<file path="config.mk">
export PLATFORM = asap7
export DESIGN_NAME = wb_stage
export DESIGN_NICKNAME = d
export VERILOG_FILES = /design/src/rtl/wb_stage.sv
export SDC_FILE = /design/constraint.sdc
export NUM_CORES = 1
export LEC_CHECK = 0
export ABC_AREA = 1
export BUFFER_PORTS_ARGS = -buffer_cell BUFx4_ASAP7_75t_R
export CORE_MARGIN = 1.5
export CORE_UTILIZATION = 55
export CORNER = BC
export DETAILED_ROUTE_END_ITERATION = 8
export PLACE_DENSITY = 0.89
export REMOVE_ABC_BUFFERS = 1
export SLEW_MARGIN = 0
export SYNTH_ARGS = -nofsm -noshare
export SYNTH_HDL_FRONTEND = slang
export SYNTH_SLANG_ARGS = --single-unit
</file>
<file path="constraint.sdc">
# times in ps, capacitances in fF
create_clock -name clk -period 270 [get_ports clk]
set_input_delay 81 -clock clk [delete_from_list [all_inputs] [get_ports clk]]
set_output_delay 81 -clock clk [all_outputs]
set_load 1 [all_outputs]
</file>
<file path="src/rtl/wb_stage.sv">
// Write-back stage: M/W pipeline register, load extension and write-back
// mux feeding the register file's single write port.
module wb_stage #(
    parameter logic [31:0] RESET_PC = 32'h0000_0000,
    parameter int          LOG_EN   = 1
) (
    input  logic        clk,
    input  logic        reset,
    input  logic        flush,
    input  logic [31:0] M_pc,
    input  logic [4:0]  M_reg_addr,
    input  logic [2:0]  M_wb_sel,
    input  logic [2:0]  M_load_type,
    input  logic [31:0] M_alu_out,
    input  logic [31:0] M_mem_rdata,
    input  logic [1:0]  M_mem_off,
    input  logic [31:0] M_mdu_out,
    input  logic [31:0] M_cp0_out,
    output logic [31:0] W_pc,
    output logic [4:0]  W_reg_addr,
    output logic [31:0] W_reg_data,
    output logic [31:0] W_wr_count
);

    localparam logic [2:0] SEL_ALU = 3'd0;
    localparam logic [2:0] SEL_MEM = 3'd1;
    localparam logic [2:0] SEL_PC8 = 3'd2;
    localparam logic [2:0] SEL_MDU = 3'd3;
    localparam logic [2:0] SEL_CP0 = 3'd4;

    localparam logic [2:0] LD_LW  = 3'd0;
    localparam logic [2:0] LD_LH  = 3'd1;
    localparam logic [2:0] LD_LHU = 3'd2;
    localparam logic [2:0] LD_LB  = 3'd3;
    localparam logic [2:0] LD_LBU = 3'd4;

    // Picks the addressed half/byte of the aligned read word and extends it.
    // off[0] is ignored for halfwords; misaligned accesses never reach here.
    // Reserved load types fall back to a full word.
    function automatic logic [31:0] load_ext(
        input logic [2:0]  load_type,
        input logic [1:0]  off,
        input logic [31:0] word
    );
        logic [15:0] half;
        logic [7:0]  byte_v;
        half = off[1] ? word[31:16] : word[15:0];
        case (off)
            2'd0:    byte_v = word[7:0];
            2'd1:    byte_v = word[15:8];
            2'd2:    byte_v = word[23:16];
            default: byte_v = word[31:24];
        endcase
        case (load_type)
            LD_LH:   load_ext = {{16{half[15]}}, half};
            LD_LHU:  load_ext = {16'h0000, half};
            LD_LB:   load_ext = {{24{byte_v[7]}}, byte_v};
            LD_LBU:  load_ext = {24'h00_0000, byte_v};
            default: load_ext = word;
        endcase
    endfunction

    // ---- M/W pipeline register (stage p0) ----
    logic [31:0] pc_p0;
    logic [4:0]  reg_addr_p0;
    logic [2:0]  wb_sel_p0;
    logic [2:0]  load_type_p0;
    logic [31:0] alu_p0;
    logic [31:0] mem_p0;
    logic [1:0]  off_p0;
    logic [31:0] mdu_p0;
    logic [31:0] cp0_p0;
    logic [31:0] wr_count_p0;
    logic        vld_p0;
    logic [31:0] reg_data_p0;

    // A register address of zero marks a bubble or a discarded result.
    assign vld_p0 = (reg_addr_p0 != 5'd0);

    // Capture M every cycle; reset and flush both load a bubble.
    always_ff @(posedge clk) begin
        if (reset || flush) begin
            pc_p0        <= RESET_PC;
            reg_addr_p0  <= 5'd0;
            wb_sel_p0    <= SEL_ALU;
            load_type_p0 <= LD_LW;
            alu_p0       <= 32'h0;
            mem_p0       <= 32'h0;
            off_p0       <= 2'd0;
            mdu_p0       <= 32'h0;
            cp0_p0       <= 32'h0;
        end else begin
            pc_p0        <= M_pc;
            reg_addr_p0  <= M_reg_addr;
            wb_sel_p0    <= M_wb_sel;
            load_type_p0 <= M_load_type;
            alu_p0       <= M_alu_out;
            mem_p0       <= M_mem_rdata;
            off_p0       <= M_mem_off;
            mdu_p0       <= M_mdu_out;
            cp0_p0       <= M_cp0_out;
        end
    end

    // Count writes retiring out of W; a flush still lets the held write retire.
    always_ff @(posedge clk) begin
        if (reset) begin
            wr_count_p0 <= 32'h0;
        end else if (vld_p0) begin
            wr_count_p0 <= wr_count_p0 + 32'd1;
        end
    end

    // Write-back source mux, with register 0 always reading back as zero.
    always_comb begin
        reg_data_p0 = 32'h0;
        case (wb_sel_p0)
            SEL_ALU: reg_data_p0 = alu_p0;
            SEL_MEM: reg_data_p0 = load_ext(load_type_p0, off_p0, mem_p0);
            SEL_PC8: reg_data_p0 = pc_p0 + 32'd8;
            SEL_MDU: reg_data_p0 = mdu_p0;
            SEL_CP0: reg_data_p0 = cp0_p0;
            default: reg_data_p0 = 32'h0;
        endcase
        if (!vld_p0) begin
            reg_data_p0 = 32'h0;
        end
    end

    assign W_pc       = pc_p0;
    assign W_reg_addr = reg_addr_p0;
    assign W_reg_data = reg_data_p0;
    assign W_wr_count = wr_count_p0;

`ifndef SYNTHESIS
    generate
        if (LOG_EN != 0) begin : g_log
            // Simulation write log, one line per retiring register write.
            always_ff @(posedge clk) begin
                if (!reset && vld_p0) begin
                    $display("@%h: $%d <= %h", pc_p0, reg_addr_p0, reg_data_p0);
                end
            end
        end
    endgenerate
`endif

endmodule

</file>
Word-level counts from Yosys, hierarchy flattened:

Cells that the tools add are included.

* eq/ne operators: 10
* $add $sub $neg: 2
* muxes and demuxes: 5
* multipliers: 0
* reduce and logical (&&, ||, !) cells: 4
* div/mod/pow operators: 0
* shift operators: 0
* magnitude comparators: 0
* bitwise logic cells: 0

Operators with widths (count)
* $pmux W32 S5: 1
* $pmux W32 S4: 1
* $add A32 B1 Y32 const B: 1
* $add A32 B4 Y32 const B: 1
* $mux W32: 1
* $pmux W8 S3: 1
* $mux W16: 1
* $eq A3 B2 Y1 const B: 4
* $eq A3 B1 Y1 const B: 2
* $eq A3 B3 Y1 const B: 2
* $reduce_bool A5 Y1: 1
* $logic_not A3 Y1: 1
* $eq A2 B1 Y1 const B: 1
* $eq A2 B2 Y1 const B: 1
* $logic_not A2 Y1: 1
* $logic_or A1 B1 Y1: 1

* ROM bits: 0
* memories: 0
* output and inout bits: 101
* bits of input ports: 176
* bits in latches: 0
* RAM bits: 0
* flip-flop bits (word level): 205

Longest topological paths before layout:

Gate-level depths: netlist of the first run.

* word-level depth: 5
* gate-level depth with buffers: 10
* mapped depth without buffers: 9

Worst setup path after synthesis of the first run:

OpenSTA, ideal clock, no wires.

* path type: reg-to-output
* start: register load_type_p0[1]
* end: output W_reg_data[26]
* required time: 189.0 ps
* arrival time: 184.0 ps
* cell stages (with the launch flop): 10
* path slack: 5.0 ps
* path through: DFFHQNx1 -> INVx2 -> NAND2x1 -> NOR2x1 -> NOR2x2 -> NAND2x2 -> BUFx6f -> OAI21x1 -> AOI21x1 -> AOI21x1

* word-level cells in the longest chain between the ends: 4

RTL lines
* start, declared: RTL line 67 `logic [2:0] load_type_p0;`
* start signal, assigned: RTL line 96 `load_type_p0 <= M_load_type;`
* $eq A3 B3 Y1 (tied with other cells): RTL line 54 `case (load_type)`
* $pmux W32 S4 (*): RTL line 54
* $pmux W32 S5 (*): RTL line 117 `case (wb_sel_p0)`
* $mux W32 (*): RTL line 125 `if (!vld_p0) begin`
* end, declared: RTL line 21 `output logic [31:0] W_reg_data,`

Mark *: on every way between the ends. The rest lies on a longest branch, timed or not.

Final worst setup path of the first run:

* start: register off_p0[1]
* end: output W_reg_data[20]

* word-level cells in the longest chain between the ends: 5

RTL lines
* start, declared: RTL line 70 `logic [1:0] off_p0;`
* start signal, assigned: RTL line 99 `off_p0 <= M_mem_off;`
* $eq A2 B2 Y1 (tied with other cells): RTL line 48 `case (off)`
* $pmux W8 S3: RTL line 48
* $pmux W32 S4 (*): RTL line 54
* $pmux W32 S5 (*): RTL line 117
* $mux W32 (*): RTL line 125

Marks and branches as above.

==> flow_summary.yaml, run 1 <==
run_status:
  status: "finished with violations"
  violations: "setup timing"
synth:
  ys_types: 36
  async_reset_ff_share_pct: 0
  syn_avg_cell_area_um2: 0.116
  synth_seq_cells: 205
  syn_inst: 1322
  synth_simple_gate_area_share_pct: 29.6
  synth_comb_area_leader: "simple AND/OR/NAND/NOR gates"
  synth-main-ff-cell: "DFFHQNx1"
  ys_seq_area_share_pct: 38.9
  ys_warn_count: 1
  synth-xor-area-share_pct: 0.104
  synth_compound_area_share_pct: 18.7
  synthAdderAreaFrac_pct: 0
  syn-cell-area_um2: 154
layout:
  layout_common_cells: "332 x INVx1, 262 x NOR2x1, 247 x BUFx4, 202 x DFFHQNx1, 94 x NAND2x1"
  layout.nets: 1835
  layout_commonest_cell: "INVx1"
  num_antenna_cells: 0
  fin_cells: 1797
  fin_util_pct: 72.3
  syn_to_final_growth_pct: 29.3
  drive_above_1_share_pct: 30.4
power:
  clockPowerShare_pct: 38.7
  leakage_nw: 125
  p_int_mw: 2.01
  p_per_area_nw_per_um2: 13400
  ir_drop_mv: 11.6
  p_comb_share_pct: 15.8
  switching_share_pct: 24.7
  power_frac_seq_pct: 45.4
  p_sw_uw: 659
clocking:
  cts.path.max_buffers: 3
  clk_pin_slew_ps: 12
  cts.sinks: 205
  cts_tree: "done"
  htree_num_levels: 1
  clk_latency_ps: 73
  cts-hold-fix-buffers: 0
  clock-root-buffer: "BUFx4"
  cts_buffers: 24
routing:
  wl_per_cell_um: 2.08
  vias: 11300
  drt-total-wl_um: 3740
  drcViolationCount: 0
  drtPass1Iterations: 4
  ant_nets: 0
  wl_m4_um: 533
  avgViaCountPerCell: 6.26
  drt_iter0_markers: 146
  dr_wl_m3_um: 1740
  wl_m2_um: 1220
floorplan:
  core-area_um2: 275
  pin_count: 277
  die_area_um2: 389
  rows: 61
  die_w_um: 19.7
  start_util_pct: 56.0
  die_h_um: 19.7
global_routing:
  grt_pass1_vias: 11000
  grt_overflow: 0
  grt_pass1_wl_um: 5680
  grt_usage_pct: 11.5
  grt_max_degree: 39
setup_path:
  cp.arrival_ps: 266
  cp-start-kind: "flop"
  critPathLaunch: "off_p0[1]$_SDFF_PP0_"
  cp.required_ps: 189
  end_kind: "output port"
  crit_fanout: 7
  rr_startpoint: "W_reg_addr[3]$_SDFF_PP0_"
  path_class: "reg2out"
timing:
  rsz0062_at_grt: "true"
  slew_headroom_pct: 74.2
  setup_viol: 32
  fmax_ghz: 2.88
  report.final.slew_viol_count: 0
  final.period_utilization_pct: 129
  tightest_slew_ps: 82.6
  hold_violations: 0
  fin_worst_skew_ps: 3.53
  fin_crit_ps: 347
  setup_slack_ps: -77.1
  fin_setup_tns_ps: -2335
min_path:
  min_from: "M_mem_rdata[27]"
  hp-class: "in2reg"
placement:
  port_buffers: 276
  hpwl_um: 3040
  place.gp.congestion: 0.600
  dp_cells: 1746
  dp_slack_ps: -1.40
run:
  cap_violations: 0
==> cells in the mapped netlist (2+ instances only) <==
cell      count  area, µm²
BUFx4         2      0.204
AO22x1       10       1.31
INVx3         2      0.146
INVx1       333       14.6
NOR2x1      270       23.6
AOI22x1      21       3.06
NAND2x2      10       1.46
NAND2x1     100       8.75
BUFx6f        4      0.583
BUFx3         2      0.175
NAND3x1      21       3.37
AND2x2       30       2.62
OAI22x1       2      0.292
OA21x2       15       1.53
OR2x2         7      0.612
INVx2         5      0.292
AOI21x1      81       9.45
NOR3x1        6      0.962
NOR2x2       11       1.60
DFFHQNx1    205       59.8
OR4x1         2      0.204
BUFx2        42       3.06
AO21x1       13       1.14
AND3x1       26       2.27
OAI21x1      81       9.45
AOI211x1      9       1.57
OA22x2        3      0.437
==> metal layers <==
metal  GRT usage [%]  share of wire, %  vias up
M1                 -                 -     4607
M2              23.0                33     5719
M3              23.5                47      738
M4              5.79                14      189
M5              3.99               6.3        0
M6                 0                 0        0
M7                 0                 0        -
==> sequential cells by signal, summed over array words and instances, names as in the netlist <==
name,count
cp0_p0,32
W_reg_addr,5
wb_sel_p0,3
off_p0,2
mem_p0,32
alu_p0,32
load_type_p0,3
mdu_p0,32
W_wr_count,32
W_pc,32
==> stage by stage <==
step | power (mW) | hold WS, ps | instance area, µm²
2_1_floorplan | 1.49 | 35.2 | 149
3_3_place_gp | 1.65 | 36.2 | 190
3_5_place_dp | 1.65 | 36.2 | 190
4_1_cts | 2.67 | 23.1 | 198
5_1_grt | 2.73 | 21.1 | 199
6_report | 2.67 | 26.1 | 199
==> cells by family after synthesis <==
kind of cell,Yosys count
simple gates,484
buf+inv,394
compound gates,238
flops,205
xor+xnor,1
==> worst max-delay path, cell delays in order, from the launching register on <==
cell,delay (ps)
DFFHQNx1,37
BUFx6f,18
INVx5,8
NAND2x2,9
AOI21x1,14
NOR2x2,15
AOI21x1,19
BUFx6f,21
OAI21x1,11
AOI21x1,12
AOI21x1,10
BUFx4f,16
==> what timing repair did <==
action                     4_1_cts  5_1_grt
hold endpoints to repair         0        0
pin swaps                       48       10
gates cloned                     3        0
setup buffers                    4        2
resized for setup               55        5
setup endpoints to repair       32       32
==> worst paths after layout <==
| check | cells past startpoint | slack [ps] | endpoint |
|---|---|---|---|
| min reg2reg | 1 | 37 | W_wr_count[30]$_SDFFE_PP0P_ |
| max reg2reg | 9 | 44 | W_wr_count[24]$_SDFFE_PP0P_ |
| max | 11 | -77 | W_reg_data[20] |
| min | 3 | 26 | mem_p0[27]$_SDFF_PP0_ |
==> cell type report <==
type,instances,area (µm²)
tap,122,3.56
clock inverter,1,0.0729
fill,1251,76.0
clock buffer,41,6.58
timing repair buffer,363,38.2
sequential,205,59.8
multi-input combinational,723,75.3
inverter,342,15.2
==> power by group through the flow <==
stage / Sequential [mW] / Clock [mW] / Combinational [mW]
6_report: 1.21 / 1.03 / 0.422
5_1_grt: 1.21 / 1.07 / 0.440
3_3_place_gp: 1.24 / 0 / 0.405
3_5_place_dp: 1.25 / 0 / 0.408
2_1_floorplan: 1.25 / 0 / 0.250
4_1_cts: 1.21 / 1.04 / 0.422
Power figures use the tool's default switching activity.
==> run 2, diff against run 1 <==
CTS_BUF_LIST = BUFx4_ASAP7_75t_R   (was unset)
==> run 2 against run 1 <==
Against the previous run:
- the run still ends with setup timing unresolved
- maximum frequency is 1.3% higher
- critical endpoint is now W_reg_data[1]
- via count decreased by 0.20%
- final cell count up 0.78%
==> flow_summary.yaml, run 2 (same netlist as run 1, synthesis figures left out) <==
layout:
  multiInputGateArea_um2: 75.4
  layout.nets: 1848
  ff_latch_area_um2: 59.8
  fin_util_pct: 71.9
  layout_commonest_cell: "INVx1"
  drive_above_1_share_pct: 31.0
  syn_to_final_growth_pct: 28.5
  num_antenna_cells: 0
  fill_cells: 1278
  fin_area_um2: 198
  layout_common_cells: "331 x INVx1, 291 x BUFx4, 262 x NOR2x1, 202 x DFFHQNx1, 98 x NAND2x1"
global_routing:
  grt_max_degree: 39
  grt_pass1_vias: 11000
  grt_pass1_wl_um: 5650
  grt_overflow: 0
  grt_usage_pct: 11.5
clocking:
  clk_latency_ps: 68
  cts.sinks: 205
  cts-hold-fix-buffers: 0
  htree_num_levels: 2
  clock-root-buffer: "BUFx4"
  clk_pin_slew_ps: 14
  cts_tree: "done"
  cts_buffers: 36
  cts.path.max_buffers: 3
floorplan:
  rows: 61
  die_w_um: 19.7
  die_area_um2: 389
  start_util_pct: 56.0
  pin_count: 277
  core-area_um2: 275
  die_h_um: 19.7
routing:
  wl_per_cell_um: 2.05
  ant_nets: 0
  avgViaCountPerCell: 6.20
  drtPass1Iterations: 4
  drcViolationCount: 0
  vias: 11200
  drt_iter0_markers: 163
  drt-total-wl_um: 3710
timing:
  fin_setup_tns_ps: -2228
  hold_violations: 0
  fmax_ghz: 2.92
  fin_crit_ps: 343
  setup_viol: 32
  setup_slack_ps: -72.6
  report.final.slew_viol_count: 0
  slew_headroom_pct: 73.6
  fin_worst_skew_ps: 2.65
  rsz0062_at_grt: "true"
  holdWs_ps: 30.7
  final.period_utilization_pct: 127
  tightest_slew_ps: 84.4
power:
  leakage_nw: 123
  ir_drop_mv: 8.56
  p_per_area_nw_per_um2: 12500
  total_power_mw: 2.47
setup_path:
  path_class: "reg2out"
  crit_fanout: 7
  cp.arrival_ps: 262
  cp-start-kind: "flop"
  cp.required_ps: 189
  end_kind: "output port"
run_status:
  violations: "setup timing"
  status: "finished with violations"
placement:
  hpwl_um: 3040
  placed_cell_area_um2: 190
  place.gp.congestion: 0.600
  port_buffers: 276
min_path:
  hp-class: "in2reg"
run:
  cap_violations: 0
[run 2: power breakdown]
part | internal, mW | total (mW) | switching, mW
Clock | 0.421 | 0.836 | 0.416
Combinational | 0.208 | 0.421 | 0.213
Sequential | 1.18 | 1.21 | 0.0277
[run 2: metal layers]
metal,up-vias,routed length (µm),track usage (%)
M7,-,0,0
M6,0,0,0
M5,0,242,4.33
M4,204,531,5.72
M3,726,1710,23.0
M2,5668,1230,23.1
M1,4632,-,-
[run 2: worst max-delay path, stage by stage (launching register included)]
cell      delay [ps]
DFFHQNx1          51
NOR2x2            17
NAND2x2           17
INVx2              9
NOR2x2            10
NAND2x2           15
BUFx6f            21
AOI21x1           11
OAI21x1            9
AOI21x1           12
BUFx4f            15
[run 2: worst paths after layout]
| check | from | slack (ps) | depth (start not counted) | to |
|---|---|---|---|---|
| setup / recovery | load_type_p0[0]$_SDFF_PP0_ | -73 | 10 | W_reg_data[1] |
| hold reg to reg | W_wr_count[30]$_SDFFE_PP0P_ | 37 | 1 | W_wr_count[30]$_SDFFE_PP0P_ |
| hold / removal | M_alu_out[3] | 31 | 3 | alu_p0[3]$_SDFF_PP0_ |
| setup reg to reg | W_reg_addr[3]$_SDFF_PP0_ | 45 | 9 | W_wr_count[24]$_SDFFE_PP0P_ |
[run 2: layout make-up]
class                      instances  area share [%]
sequential                       205            30.3
timing repair buffer             364            19.4
clock inverter                     8           0.244
inverter                         342            7.70
multi-input combinational        723            38.2
clock buffer                      47            2.43
tap                              122            1.80
[run 2: what timing repair did]
item | 4_1_cts | 5_1_grt
gates cloned | 2 | 1
setup endpoints to repair | 32 | 32
gates resized for setup | 53 | 7
setup buffers | 4 | 3
pin swaps | 51 | 18
[run 2: through the flow]
step | cells | setup slack, ps
CTS | 1807 | -70.4
detailed placement | 1746 | -1.40
global route | 1811 | -81.5
finish | 1811 | -72.6
floorplan | 1270 | -119
global placement | 1746 | 0.700
==> run 3, diff against run 2 <==
CORE_UTILIZATION = 50   (was 55)
PLACE_DENSITY = 0.83   (was 0.89)
==> run 3 against run 2 <==
Against the previous run:
- the run still ends with setup timing unresolved
- hold slack lost 0.87 ps
- cell area rose by 0.88%
- utilization decreased by 6.0 points
- via count is 0.54% higher
- sequential power is essentially flat
- critical path type unchanged
- largest cell class unchanged
==> flow_summary.yaml, run 3 (same netlist as run 1, synthesis figures left out) <==
floorplan:
  rows: 64
  die_h_um: 20.5
  die_w_um: 20.5
  die_area_um2: 422
  start_util_pct: 50.9
  core-area_um2: 302
  pin_count: 277
setup_path:
  crit_buf_inv: 4
  cp.arrival_ps: 262
  end_kind: "output port"
  crit_path_frequent_cell: "AOI21x1"
  crit_fanout: 8
  path_class: "reg2out"
  cp-start-kind: "flop"
  cp.required_ps: 189
  reg2reg_slack_ps: 44
  cpPeakStageDelay_ps: 38
  cpMaxStageDelayCell: "DFFHQNx1"
  crit_chain: "BUFx6f -> INVx6 -> NAND2x2 -> AOI21x1 -> NOR2x2 -> AOI21x1 -> BUFx6f -> OAI21x1 -> AOI21x1 -> AOI21x1 -> BUFx4f"
  critPathTopFamily: "compound AO/OA/AOI/OAI gates"
timing:
  fin_crit_ps: 343
  fmax_ghz: 2.92
  setup_viol: 32
  slew_headroom_pct: 75.5
  setup_slack_ps: -72.8
  final.period_utilization_pct: 127
  fin_worst_skew_ps: 4.53
  tightest_slew_ps: 78.5
  report.final.slew_viol_count: 0
  rsz0062_at_grt: "true"
  hold_violations: 0
global_routing:
  grt_pass1_vias: 11000
  grt_overflow: 0
  grt_max_degree: 36
  grt_usage_pct: 10.4
  grt_pass1_wl_um: 5640
routing:
  wl_per_cell_um: 2.01
  drtPass1Iterations: 3
  drt-total-wl_um: 3680
  drt_iter0_markers: 116
  ant_nets: 0
  drcViolationCount: 0
  avgViaCountPerCell: 6.16
  vias: 11300
clocking:
  cts-hold-fix-buffers: 0
  cts.sinks: 205
  clk_pin_slew_ps: 14
  cts_buffers: 36
  clock-root-buffer: "BUFx4"
  cts.path.max_buffers: 3
  clk_latency_ps: 68
  cts_tree: "done"
  htree_num_levels: 2
power:
  total_power_mw: 2.49
  leakage_nw: 125
  p_per_area_nw_per_um2: 12500
  ir_drop_mv: 3.71
run_status:
  status: "finished with violations"
  violations: "setup timing"
placement:
  place.gp.congestion: 0.609
  hpwl_um: 3050
  dp_cells: 1750
  port_buffers: 276
  dp_slack_ps: -12.2
layout:
  multiInputGateArea_um2: 75.8
  ff_latch_area_um2: 59.9
  layout_common_cells: "328 x INVx1, 291 x BUFx4, 269 x NOR2x1, 198 x DFFHQNx1, 88 x NAND2x1"
  num_antenna_cells: 0
  syn_to_final_growth_pct: 29.6
  fill_cells: 1562
  layout_commonest_cell: "INVx1"
  drive_above_1_share_pct: 32.6
  fin_cells: 1834
  layout.nets: 1857
min_path:
  hp-class: "in2reg"
run:
  cap_violations: 0
run 3: repair_timing:
item                       in CTS  in global routing
gates resized for setup        60                 14
setup buffers                  12                  7
cloned                          1                  1
pin swaps                      39                 33
setup endpoints to repair      32                 32
run 3: worst paths after layout:
kind                                     from                          end  cells after the start
setup / recovery         off_p0[1]$_SDFF_PP0_               W_reg_data[30]                     11
hold / removal                   M_cp0_out[2]         cp0_p0[2]$_SDFF_PP0_                      3
setup reg to reg     W_reg_addr[3]$_SDFF_PP0_  W_wr_count[24]$_SDFFE_PP0P_                      9
hold reg to reg   W_wr_count[30]$_SDFFE_PP0P_  W_wr_count[30]$_SDFFE_PP0P_                      1
run 3: cell type report:
| type | instances | area share (%) |
|---|---|---|
| multi-input combinational | 723 | 38.0 |
| sequential | 205 | 30.0 |
| timing repair buffer | 373 | 19.5 |
| inverter | 342 | 7.67 |
| clock buffer | 47 | 2.41 |
| tap | 128 | 1.87 |
| clock inverter | 16 | 0.483 |
run 3: tightest hold or removal path: stages:
cell    delay, ps
BUFx4          15
INVx1           6
NOR2x1          7
run 3: metal layers:
layer | vias to the layer above | share of wire, % | GRT usage [%] | routed length [µm]
M1 | 4658 | - | - | -
M7 | - | 0 | 0 | 0
M2 | 5752 | 36 | 22.2 | 1320
M5 | 0 | 5.9 | 3.99 | 218
M6 | 0 | 0 | 0 | 0
M3 | 684 | 45 | 19.8 | 1660
M4 | 197 | 13 | 4.84 | 479
run 3: metrics by stage:
step | util [%] | cell area [µm²] | TNS (ps) | hold WS [ps]
6_report | 65.9 | 199 | -2093 | 29.8
5_1_grt | 65.9 | 199 | -2420 | 25.1
4_1_cts | 65.5 | 198 | -2116 | 26.7
3_5_place_dp | 62.7 | 189 | -102 | 36.2
3_3_place_gp | 62.7 | 189 | -26.6 | 36.2
2_1_floorplan | - | 149 | -22133 | 35.2
run 3: where the power goes:
part           internal [mW]  switching [mW]  total [mW]  leakage (nW)
Combinational          0.211           0.213       0.424          87.1
Clock                  0.430           0.430       0.860          4.13
Sequential              1.18          0.0267        1.21          33.7
